## src/rtl/approx_add_pkg.sv

```systemverilog
// Shared constants, result record and saturating helper for the approximate-adder arbiter.
package approx_add_pkg;

    localparam int DEFAULT_NREQ        = 4;
    localparam int DEFAULT_WIDTH       = 16;
    localparam int DEFAULT_APPROX_BITS = 5;
    localparam int DEFAULT_IDW         = $clog2(DEFAULT_NREQ);

    typedef struct packed {
        logic [DEFAULT_WIDTH:0]   sum;
        logic [DEFAULT_IDW-1:0]   id;
    } rsp_rec_t;

    function automatic logic [31:0] sat_add32(input logic [31:0] acc, input logic [31:0] inc);
        logic [32:0] s;
        s = {1'b0, acc} + {1'b0, inc};
        return s[32] ? 32'hFFFF_FFFF : s[31:0];
    endfunction

endpackage

```

## src/rtl/approx_add_arbiter_adder.sv

```systemverilog
// Combinational ripple-carry adder whose low APPROX_BITS positions pass a[k] through
// and forward b[k] as carry; upper positions are exact full adders.
module approx_rc_adder #(
    parameter int WIDTH       = 16,
    parameter int APPROX_BITS = 5
) (
    input  logic [WIDTH-1:0] a,
    input  logic [WIDTH-1:0] b,
    output logic [WIDTH:0]   sum
);

    logic [WIDTH:0] c;

    always_comb begin
        c   = '0;
        sum = '0;
        for (int k = 0; k < WIDTH; k++) begin
            if (k < APPROX_BITS) begin
                sum[k]   = a[k];
                c[k+1]   = b[k];
            end else begin
                sum[k]   = a[k] ^ b[k] ^ c[k];
                c[k+1]   = (a[k] & b[k]) | (c[k] & (a[k] ^ b[k]));
            end
        end
        sum[WIDTH] = c[WIDTH];
    end

endmodule

```

## src/rtl/approx_add_arbiter.sv

```systemverilog
// Round-robin shared approximate adder with a one-entry registered result stage.
// Define APPROX_ADD_ERRMON_EN to add the exact-sum error monitor (err_* ports).
module approx_add_arbiter
    import approx_add_pkg::*;
#(
    parameter int  NREQ        = DEFAULT_NREQ,
    parameter int  WIDTH       = DEFAULT_WIDTH,
    parameter int  APPROX_BITS = DEFAULT_APPROX_BITS,
    localparam int IDW         = $clog2(NREQ)
) (
    input  logic                  clk,
    input  logic                  rst_n,
    input  logic [NREQ-1:0]       req_valid,
    output logic [NREQ-1:0]       req_ready,
    input  logic [NREQ*WIDTH-1:0] req_a,
    input  logic [NREQ*WIDTH-1:0] req_b,
    output logic                  rsp_valid,
    input  logic                  rsp_ready,
    output logic [WIDTH:0]        rsp_sum,
    output logic [IDW-1:0]        rsp_id
`ifdef APPROX_ADD_ERRMON_EN
    ,
    input  logic                  err_clr,
    output logic [31:0]           err_cnt,
    output logic [31:0]           err_abs
`endif
);

    typedef struct packed {
        logic [WIDTH:0] sum;
        logic [IDW-1:0] id;
    } rec_t;

    logic [IDW-1:0]   last_q, last_d;
    rec_t             rsp_q, rsp_d;
    logic             rsp_valid_q, rsp_valid_d;
    logic             ld, found, grant;
    logic [IDW-1:0]   gnt_idx, cand;
    logic [WIDTH-1:0] a_mux, b_mux;
    logic [WIDTH:0]   approx_sum;

    assign ld = !rsp_valid_q || rsp_ready;

    // Search begins just after the last winner so every requester is reached within NREQ-1 grants.
    always_comb begin
        found   = 1'b0;
        gnt_idx = '0;
        cand    = '0;
        for (int off = 1; off <= NREQ; off++) begin
            cand = IDW'((int'(last_q) + off) % NREQ);
            if (!found && req_valid[cand]) begin
                found   = 1'b1;
                gnt_idx = cand;
            end
        end
    end

    assign grant = rst_n && ld && found;

    always_comb begin
        req_ready = '0;
        if (grant) begin
            req_ready[gnt_idx] = 1'b1;
        end
    end

    always_comb begin
        a_mux = '0;
        b_mux = '0;
        for (int i = 0; i < NREQ; i++) begin
            if (gnt_idx == IDW'(i)) begin
                a_mux = req_a[i*WIDTH +: WIDTH];
                b_mux = req_b[i*WIDTH +: WIDTH];
            end
        end
    end

    approx_rc_adder #(
        .WIDTH       (WIDTH),
        .APPROX_BITS (APPROX_BITS)
    ) u_approx (
        .a   (a_mux),
        .b   (b_mux),
        .sum (approx_sum)
    );

    always_comb begin
        rsp_valid_d = rsp_valid_q;
        rsp_d       = rsp_q;
        last_d      = last_q;
        if (grant) begin
            rsp_valid_d = 1'b1;
            rsp_d.sum   = approx_sum;
            rsp_d.id    = gnt_idx;
            last_d      = gnt_idx;
        end else if (rsp_ready) begin
            rsp_valid_d = 1'b0;
        end
    end

    always_ff @(posedge clk or negedge rst_n) begin
        if (!rst_n) begin
            rsp_valid_q <= 1'b0;
            rsp_q       <= '0;
            last_q      <= IDW'(NREQ - 1);
        end else begin
            rsp_valid_q <= rsp_valid_d;
            rsp_q       <= rsp_d;
            last_q      <= last_d;
        end
    end

    assign rsp_valid = rsp_valid_q;
    assign rsp_sum   = rsp_q.sum;
    assign rsp_id    = rsp_q.id;

`ifdef APPROX_ADD_ERRMON_EN
    logic [WIDTH:0] exact_sum, abs_diff;
    logic [31:0]    err_cnt_q, err_cnt_d, err_abs_q, err_abs_d;

    approx_rc_adder #(
        .WIDTH       (WIDTH),
        .APPROX_BITS (0)
    ) u_exact (
        .a   (a_mux),
        .b   (b_mux),
        .sum (exact_sum)
    );

    assign abs_diff = (approx_sum >= exact_sum) ? (approx_sum - exact_sum) : (exact_sum - approx_sum);

    // Clear wins over an update landing in the same cycle.
    always_comb begin
        err_cnt_d = err_cnt_q;
        err_abs_d = err_abs_q;
        if (err_clr) begin
            err_cnt_d = '0;
            err_abs_d = '0;
        end else if (grant) begin
            err_cnt_d = sat_add32(err_cnt_q, 32'(approx_sum != exact_sum));
            err_abs_d = sat_add32(err_abs_q, 32'(abs_diff));
        end
    end

    always_ff @(posedge clk or negedge rst_n) begin
        if (!rst_n) begin
            err_cnt_q <= '0;
            err_abs_q <= '0;
        end else begin
            err_cnt_q <= err_cnt_d;
            err_abs_q <= err_abs_d;
        end
    end

    assign err_cnt = err_cnt_q;
    assign err_abs = err_abs_q;
`else
    // Monitor absent in this build.
`endif

endmodule

```

## config.mk

```make
export PLATFORM = asap7
export DESIGN_NAME = approx_add_arbiter
export DESIGN_NICKNAME = d
export VERILOG_FILES = /design/src/rtl/approx_add_pkg.sv /design/src/rtl/approx_add_arbiter_adder.sv /design/src/rtl/approx_add_arbiter.sv
export SDC_FILE = /design/constraint.sdc
export NUM_CORES = 1
export LEC_CHECK = 0
export BUFFER_PORTS_ARGS = -buffer_cell BUFx2_ASAP7_75t_R
export CAP_MARGIN = 20
export CORE_MARGIN = 1
export CORE_UTILIZATION = 48
export CORNER = BC
export DETAILED_ROUTE_END_ITERATION = 10
export PLACE_DENSITY = 0.83
export SYNTH_ARGS = -nofsm -noshare
export SYNTH_HDL_FRONTEND = slang
export SYNTH_HIERARCHICAL = 1
export SYNTH_MINIMUM_KEEP_SIZE = 0
export SYNTH_SLANG_ARGS = --single-unit
```

## constraint.sdc

```tcl
# times in ps, capacitances in fF
create_clock -name clk -period 1353 [get_ports clk]
set_input_delay 67.65 -clock clk [delete_from_list [all_inputs] [get_ports clk]]
set_output_delay 67.65 -clock clk [all_outputs]
set_load 3 [all_outputs]
```

==> summary.txt, run 1 <==
Worst setup path
  – Worst Path Max Fanout: 58
  – Kind of critical path: reg2reg
  – Max stage delay on crit path: 64 ps
  – WP data arrival: 646 ps
  – Worst Setup End Kind: register
  – CP required: 1376 ps
  – Crit path from: last_q[1]
  – R2r startpoint: last_q[1]
  – Max stage delay cell, worst path: DFFASRHQNx1
  – CP Launch Type: register

Detailed routing
  – Routed vias: 3160
  – Routed vias/inst: 6.17
  – WL final: 917 um
  – Post-route ant nets: 0
  – Initial DRC count: 64
  – Detailed Routing Iterations Pass 1: 2
  – Routed len/inst: 1.79 um
  – Drt drc: 0

Clocking
  – CTS Sinks: 22
  – CTS tree: built
  – Post-cts resize count: 0
  – Clk root buf: BUFx2
  – # H-tree levels: 1
  – Hold-fix buffer count after cts: 0
  – CTS Buf Count: 3
  – Clock Pin Slew Worst Setup and Hold Paths: 29 ps
  – Post-CTS Setup Inserts: 0
  – Max Root-Sink Buffers: 2
  – Clock latency on the worst-skew pair: 35 ps

STA
  – FMAX: 1.61 GHz
  – Fin. Hold Viols: 0
  – Worst relative slew slack: 48.7%
  – RSZ-0062 raised after global routing: no
  – Setup TNS: 0 ps
  – Minimum hold slack: 36.6 ps
  – Min Tclk post-route: 623 ps
  – Final setup violation count: 0
  – Final worst path period share: 46.0%
  – Max-slew violations: 0
  – Slew @ Worst Pin: 164 ps
  – Clk_skew: 3.04 ps

Finish
  – Register area: 8.34 um^2
  – Fillcell total: 439
  – Antenna cells: 0
  – Share of cells above drive strength 1: 62.9%
  – Post-route insts no fill: 512
  – Area delta synth->final: 30.7%
  – Final nets: 597
  – Area occupied by multi-input gates: 21.7 um^2

Place
  – Cell count after placement: 508
  – GP Congestion: 0.535
  – Final HPWL DP: 744 um
  – Port bufs: 142

Run status
  – Outcome: complete, no violations

Pwr
  – Power Density: 5410 mW/mm^2
  – Tot Pwr: 253 uW
  – Static leakage: 0.0258 uW
  – Max VDD drop: 1310 uV

Floorplan
  – Die Y: 10.6 um
  – Ports: 159
  – Die Wd: 10.6 um
  – Row count: 31
  – Die area: 113 um^2
  – Core area: 71.9 um^2
  – Initial cell density of the core: 49.8%

Global routing
  – Maximum number of pins on one net before global-route repair: 59
  – GRT Overall Usage: 10.0%
  – Vias in the first global route: 3280
  – First-pass GRT wire length: 1450 um
  – Global route overflow: 0

Flow run
  – MaxCap Viol Count: 0

Synth
  – YS warnings: 33
  – Syn Std Cell Area: 35.8 um^2
  – Post-Synthesis Cells: 310
  – Synth Area per Inst: 0.115 um^2

Worst hold path
  – Hold Path Class: in2async
-- critical path: cells and delay by family (launching register included) --
family          cells  cell delay (ps)
fa+ha+maj          11              267
compound gates      4              121
buf+inv            12               96
flops               1               64
simple gates        2               49
-- worst paths after layout --
kind | cells after the start | slack (ps) | end
worst max-delay path | 29 | 730 | rsp_sum[15]
worst min-delay path | 1 | 37 | rsp_sum[9]
worst max register to register | 29 | 730 | rsp_sum[15]
worst min register to register | 1 | 39 | rsp_id[1]
max in group asynchronous | 1 | 1271 | last_q[0]
min in group clk | 1 | 39 | rsp_id[1]
-- placed cells by master (no fill, tap or decap), drive strengths merged --
cell type,instances
DFFASRHQN,22
OR2,2
BUF,149
AO21,75
AO221,3
AOI21,4
OA22,28
TIEHI,22
OA211,1
OAI21,2
INV,48
AND3,4
AOI221,1
NAND2,1
OA21,2
FA,11
AND2,75
-- power breakdown --
group	switching [uW]	leakage, uW	internal (uW)
logic	98.3	0.0229	98.8
registers	4.36	0.00255	37.6
clock network	7.78	0.000283	6.36
total	110	0.0258	143
-- state kept, by name, indices dropped and copies added (netlist names) --
| name | flops |
|---|---|
| last_q | 2 |
| rsp_id | 2 |
| rsp_valid | 1 |
| rsp_sum | 17 |
-- per-layer routing --
layer	vias to the layer above	GRT usage [%]	routed length (um)	share of wire, %
M1	1243	-	-	-
M2	1593	19.7	289	32
M3	241	20.5	422	46
M4	83	3.79	123	13
M5	0	4.91	82	8.9
M6	0	0	0	0
M7	-	0	0	0
-- layout make-up --
| class | count | area share, % |
|---|---|---|
| Timing Repair Buffer | 145 | 22.9 |
| Multi-Input combinational cell | 209 | 46.5 |
| Sequential cell | 22 | 17.8 |
| Inverter | 48 | 5.99 |
| Tap cell | 62 | 3.87 |
| Tie cell | 22 | 2.06 |
| Clock buffer | 4 | 0.842 |
-- metrics by stage --
stage,setup WS [ps],utilization [%],instance area (um^2)
2_1_floorplan,783,-,36.7
6_report,730,65.1,46.8
3_3_place_gp,710,64.3,46.2
3_5_place_dp,710,64.5,46.4
4_1_cts,729,65.1,46.8
5_1_grt,710,65.1,46.8
No activity file was read; power rests on OpenSTA's default activity.
==> inputs of run 2 (changes only) <==
- CORE_UTILIZATION: 48 -> 43
- PLACE_DENSITY: 0.83 -> 0.78
- clock period: 1353 -> 570 ps (I/O delays scaled with it)
==> summary.txt, run 2 (synthesized netlist as in run 1, its figures left out) <==
STA
  – Worst relative slew slack: 74.8% (was 48.7%)
  – RSZ-0062 raised after global routing: yes (was no)
  – Clk_skew: 2.65 ps (was 3.04 ps)
  – Min Tclk post-route: 567 ps (was 623 ps)
  – Fin. Hold Viols: 0 (unchanged)
  – FMAX: 1.76 GHz (was 1.61 GHz)
  – Final worst path period share: 99.4% (was 46.0%)
  – Final setup violation count: 0 (unchanged)
  – Slew @ Worst Pin: 80.6 ps (was 164 ps)
  – Max-slew violations: 0 (unchanged)
  – Final worst setup slack: 3.23 ps (was 730 ps)

Finish
  – Antenna cells: 0 (unchanged)
  – Fillcell total: 519 (was 439)
  – Commonest cells after routing, fill and taps aside: 146 x BUFx2, 74 x AND2x2, 74 x AO21x1 (was 145 x BUFx2, 75 x AND2x2, 74 x AO21x1)
  – Share of cells above drive strength 1: 63.7% (was 62.9%)
  – Register area: 8.34 um^2 (unchanged)
  – Area occupied by multi-input gates: 21.8 um^2 (was 21.7 um^2)
  – Commonest non-fill, non-tap cell in the layout: BUFx2 (unchanged)
  – Final nets: 608 (was 597)
  – Largest register FFs: 17 (unchanged)
  – Final Cell Area: 47.6 um^2 (was 46.8 um^2)
  – Area delta synth->final: 33.0% (was 30.7%)

Global routing
  – Maximum number of pins on one net before global-route repair: 32 (was 59)
  – Global route overflow: 0 (unchanged)
  – First-pass GRT wire length: 1470 um (was 1450 um)
  – GRT Overall Usage: 9.11% (was 10.0%)
  – Vias in the first global route: 3341 (was 3280)

Clocking
  – Clock latency on the worst-skew pair: 35 ps (about the same)
  – CTS tree: built (unchanged)
  – Max Root-Sink Buffers: 2 (unchanged)
  – # H-tree levels: 1 (unchanged)
  – CTS Sinks: 22 (unchanged)
  – Clock Pin Slew Worst Setup and Hold Paths: 27 ps (was 29 ps)
  – CTS Buf Count: 3 (unchanged)
  – Clk root buf: BUFx2 (unchanged)

Pwr
  – Max VDD drop: 3340 uV (was 1310 uV)
  – Static leakage: 0.0263 uW (was 0.0258 uW)
  – Power Density: 12500 mW/mm^2 (was 5410 mW/mm^2)

Worst setup path
  – Max stage delay on crit path: 58 ps (was 64 ps)
  – Worst Path Max Fanout: 30 (was 58)
  – CP Launch Type: register (unchanged)
  – WP data arrival: 589 ps (was 646 ps)
  – CP required: 592 ps (was 1376 ps)
  – Max stage delay cell, worst path: DFFASRHQNx1 (unchanged)
  – Kind of critical path: reg2reg (unchanged)
  – Worst Setup End Kind: register (unchanged)

Flow run
  – MaxCap Viol Count: 0 (unchanged)

Worst hold path
  – Hold Path Class: in2reg (was in2async)

Floorplan
  – Ports: 159 (unchanged)
  – Core area: 80.8 um^2 (was 71.9 um^2)
  – Die Wd: 11.1 um (was 10.6 um)
  – Die Y: 11.1 um (was 10.6 um)
  – Row count: 33 (was 31)
  – Initial cell density of the core: 44.3% (was 49.8%)
  – Die area: 124 um^2 (was 113 um^2)

Detailed routing
  – WL final: 911 um (was 917 um)
  – Initial DRC count: 37 (was 64)
  – Detailed Routing Iterations Pass 1: 3 (was 2)
  – Routed len/inst: 1.73 um (was 1.79 um)
  – Drt drc: 0 (unchanged)
  – Post-route ant nets: 0 (unchanged)
  – Routed vias/inst: 6.06 (was 6.17)
  – Routed vias: 3186 (was 3160)

Place
  – Pre-CTS setup slack: 1.61 ps (was 710 ps)
  – Port bufs: 142 (unchanged)
  – Final HPWL DP: 758 um (was 744 um)
  – GP Congestion: 0.536 (was 0.535)
  – Placed cell areas: 46.8 um^2 (was 46.4 um^2)

Run status
  – Outcome: complete, no violations (unchanged)
## run 2: final timing paths
check / depth (start not counted) / slack (ps) / startpoint / to
worst min-delay path: 3 / 7 / rsp_ready / rsp_valid
worst min register to register: 1 / 38 / rsp_id[1] / rsp_id[1]
max in group asynchronous: 2 / 520 / rst_n / last_q[0]
worst max-delay path: 28 / 3 / last_q[1] / rsp_sum[15]
min in group asynchronous: 2 / 10 / rst_n / rsp_valid
worst max register to register: 28 / 3 / last_q[1] / rsp_sum[15]
## run 2: metal layers
layer	global-route usage (%)	vias up	wire (um)
M2	18.2	1588	296
M6	0	0	0
M4	3.00	86	112
M5	5.26	0	89
M7	0	-	0
M3	18.2	248	412
M1	-	1264	-
## run 2: area by class of cell
type                    count  share of cell area (%)
multi-input cells         209                    45.8
well taps                  66                    4.04
repair buffers            156                    24.3
inverters                  48                    5.88
clock buffers               3                   0.459
tie cells                  22                    2.02
flip-flops and latches     22                    17.5
## run 2: report_power, final
| group | total (uW) | switching [uW] | internal [uW] |
|---|---|---|---|
| registers | 98.7 | 9.42 | 89.2 |
| logic | 471 | 236 | 235 |
| clock network | 24.2 | 17.0 | 7.24 |
## run 2: repair_timing
| action | in CTS | in global routing |
|---|---|---|
| hold buffers | 0 | 1 |
| setup buffers | 1 | 4 |
| pin swaps | 0 | 3 |
| resized for setup | 0 | 1 |
| endpoints found under the hold margin | 0 | 1 |
| endpoints found under the setup margin | 1 | 1 |
## run 2: stage by stage
step / power [uW] / hold slack, ps / utilization, % / instances / TNS, ps
after CTS: 591 / 0.219 / 58.3 / 521 / 0
after detailed placement: 566 / 38.8 / 57.9 / 517 / 0
after global placement: 560 / 38.3 / 57.9 / 517 / 0
final: 594 / 7.18 / 58.9 / 526 / 0
after floorplan: 516 / 2.71 / - / 331 / 0
after global routing: 619 / 5.49 / 58.9 / 526 / -19.8
## run 2: worst max-delay path: cells and delay by family, from the launching register on
kind | cells | cell delay (ps)
adders and majority gates | 10 | 249
buffers and inverters | 12 | 117
AOI/OAI and AO/OA | 4 | 85
DFF | 1 | 58
and+or+nand+nor | 2 | 37
==> inputs of run 3 (changes only) <==
- SETUP_SLACK_MARGIN: unset -> 40.0
==> summary.txt, run 3 (synthesized netlist as in run 1, its figures left out) <==
Finish
  – Antenna cells: 0 (unchanged)
  – Largest register FFs: 17 (unchanged)
  – Share of cells above drive strength 1: 63.7% (unchanged)
  – Final nets: 607 (was 608)
  – Area delta synth->final: 33.4% (was 33.0%)
  – Commonest cells after routing, fill and taps aside: 146 x BUFx2, 75 x AND2x2, 74 x AO21x1 (was 146 x BUFx2, 74 x AND2x2, 74 x AO21x1)
  – Commonest non-fill, non-tap cell in the layout: BUFx2 (unchanged)
  – Post-route insts no fill: 526 (unchanged)

Clocking
  – CTS Sinks: 22 (unchanged)
  – CTS Buf Count: 3 (unchanged)
  – Clock latency on the worst-skew pair: 35 ps (about the same)
  – CTS tree: built (unchanged)
  – # H-tree levels: 1 (unchanged)
  – Clock Pin Slew Worst Setup and Hold Paths: 28 ps (was 27 ps)
  – Clk root buf: BUFx2 (unchanged)
  – Max Root-Sink Buffers: 2 (unchanged)

STA
  – Minimum hold slack: 6.60 ps (was 7.18 ps)
  – Final worst path period share: 98.1% (was 99.4%)
  – Slew @ Worst Pin: 82.8 ps (was 80.6 ps)
  – Min Tclk post-route: 559 ps (was 567 ps)
  – Max-slew violations: 0 (unchanged)
  – Final setup violation count: 0 (unchanged)
  – FMAX: 1.79 GHz (was 1.76 GHz)
  – Setup TNS: 0 ps (unchanged)
  – Clk_skew: 2.79 ps (was 2.65 ps)
  – RSZ-0062 raised after global routing: yes (unchanged)
  – Worst relative slew slack: 74.1% (was 74.8%)
  – Fin. Hold Viols: 0 (unchanged)

Worst setup path
  – R2R cell count: 28 (unchanged)
  – R2r startpoint: last_q[1] (unchanged)
  – Critical path destination: rsp_sum[15] (unchanged)
  – Max stage delay on crit path: 56 ps (was 58 ps)
  – WP data arrival: 582 ps (was 589 ps)
  – Kind of critical path: reg2reg (unchanged)
  – Crit path from: last_q[1] (unchanged)
  – Max stage delay cell, worst path: DFFASRHQNx1 (unchanged)
  – Worst Path Max Fanout: 17 (was 30)
  – Worst reg2reg setup slack: 11 ps (was 3 ps)
  – CP Depth: 28 (unchanged)
  – Worst Setup End Kind: register (unchanged)
  – Buf/Inv on CP: 12 (unchanged)
  – CP Launch Type: register (unchanged)
  – Reg-to-reg endpoint: rsp_sum[15] (unchanged)
  – Crit-path leading delay family: adder cells (unchanged)
  – CP required: 593 ps (was 592 ps)

Place
  – Final HPWL DP: 764 um (was 758 um)
  – Cell count after placement: 518 (was 517)
  – GP Congestion: 0.530 (was 0.536)
  – Port bufs: 142 (unchanged)

Floorplan
  – Die area: 124 um^2 (unchanged)
  – Core area: 80.8 um^2 (unchanged)
  – Initial cell density of the core: 44.3% (unchanged)
  – Ports: 159 (unchanged)
  – Die Wd: 11.1 um (unchanged)
  – Row count: 33 (unchanged)
  – Die Y: 11.1 um (unchanged)

Pwr
  – Clock power frac: 5.5% (was 4.1%)
  – Static leakage: 0.0264 uW (was 0.0263 uW)
  – Tot Pwr: 602 uW (was 594 uW)
  – Internal power: 339 uW (was 332 uW)
  – Sw Ratio: 43.7% (was 44.1%)
  – Max VDD drop: 3530 uV (was 3340 uV)
  – Flop pwr share: 16.3% (was 16.6%)
  – Logic gate share of total power: 78.1% (was 79.3%)
  – NetSw: 263 uW (was 262 uW)
  – Power Density: 12600 mW/mm^2 (was 12500 mW/mm^2)

Global routing
  – Vias in the first global route: 3334 (was 3341)
  – GRT Overall Usage: 9.15% (was 9.11%)
  – Maximum number of pins on one net before global-route repair: 32 (unchanged)
  – Global route overflow: 0 (unchanged)
  – First-pass GRT wire length: 1470 um (about the same)

Detailed routing
  – Routed vias/inst: 6.02 (was 6.06)
  – WL final: 917 um (was 911 um)
  – Routed vias: 3168 (was 3186)
  – Initial DRC count: 27 (was 37)
  – Routed len/inst: 1.74 um (was 1.73 um)
  – Drt drc: 0 (unchanged)
  – Detailed Routing Iterations Pass 1: 3 (unchanged)
  – Post-route ant nets: 0 (unchanged)

Run status
  – Outcome: complete, no violations (unchanged)

Worst hold path
  – Hold Path Class: in2reg (unchanged)

Flow run
  – MaxCap Viol Count: 0 (unchanged)
==> run 3: worst min path at each step <==
| stage | depth (start not counted) | slack (ps) | end | start |
|---|---|---|---|---|
| finish | 3 | 7 | rsp_valid | rsp_ready |
| global route | 3 | 7 | rsp_valid | rsp_ready |
| CTS | 3 | 6 | rsp_valid | rsp_ready |
| detailed placement | 1 | 39 | rsp_id[1] | rsp_id[1] |
| global placement | 1 | 38 | rsp_id[1] | rsp_id[1] |
| floorplan | 0 | 3 | last_q[0] | rst_n |
==> run 3: power groups by stage <==
stage / Combinational (uW) / Clock, uW / Sequential [uW]
2_1_floorplan: 415 / 0 / 100
3_3_place_gp: 461 / 0 / 100
3_5_place_dp: 467 / 0 / 101
4_1_cts: 472 / 33.8 / 98.5
5_1_grt: 492 / 35.3 / 99.4
6_report: 470 / 33.4 / 98.3
==> run 3: layout make-up <==
cell class / instances / area, um^2
tie cells: 22 / 0.962
flip-flops and latches: 22 / 8.34
multi-input cells: 209 / 21.7
clock buffers: 4 / 0.394
well taps: 66 / 1.92
fillers: 498 / 33.1
repair buffers: 155 / 11.6
inverters: 48 / 2.80
==> run 3: through the flow <==
step	utilization [%]	cell area [um^2]	worst slack, ps
6_report	59.0	47.7	10.7
5_1_grt	59.0	47.7	-11.8
4_1_cts	58.9	47.6	7.92
3_5_place_dp	58.0	46.9	8.21
3_3_place_gp	58.0	46.9	13.4
2_1_floorplan	-	36.7	12.3
==> run 3: per-layer routing <==
| layer | vias to the layer above | routed length [um] | global-route usage (%) | part of all wire (%) |
|---|---|---|---|---|
| M3 | 231 | 421 | 18.5 | 46 |
| M7 | - | 0 | 0 | 0 |
| M6 | 0 | 0 | 0 | 0 |
| M2 | 1588 | 303 | 18.3 | 33 |
| M4 | 84 | 108 | 3.10 | 12 |
| M5 | 0 | 84 | 4.85 | 9.2 |
| M1 | 1265 | - | - | - |
==> run 3: tightest hold or removal path, stage by stage <==
cell and delay, ps:
BUFx2 11, INVx1 4, AO21x1 13
==> run 3: what timing repair did <==
| item | 4_1_cts | 5_1_grt |
|---|---|---|
| hold endpoints to repair | 2 | 0 |
| cloned | 0 | 0 |
| hold buffers | 1 | 0 |
| gates resized for setup | 3 | 0 |
| endpoints found under the setup margin | 3 | 3 |
| pin swaps | 1 | 0 |
| setup buffers | 2 | 1 |
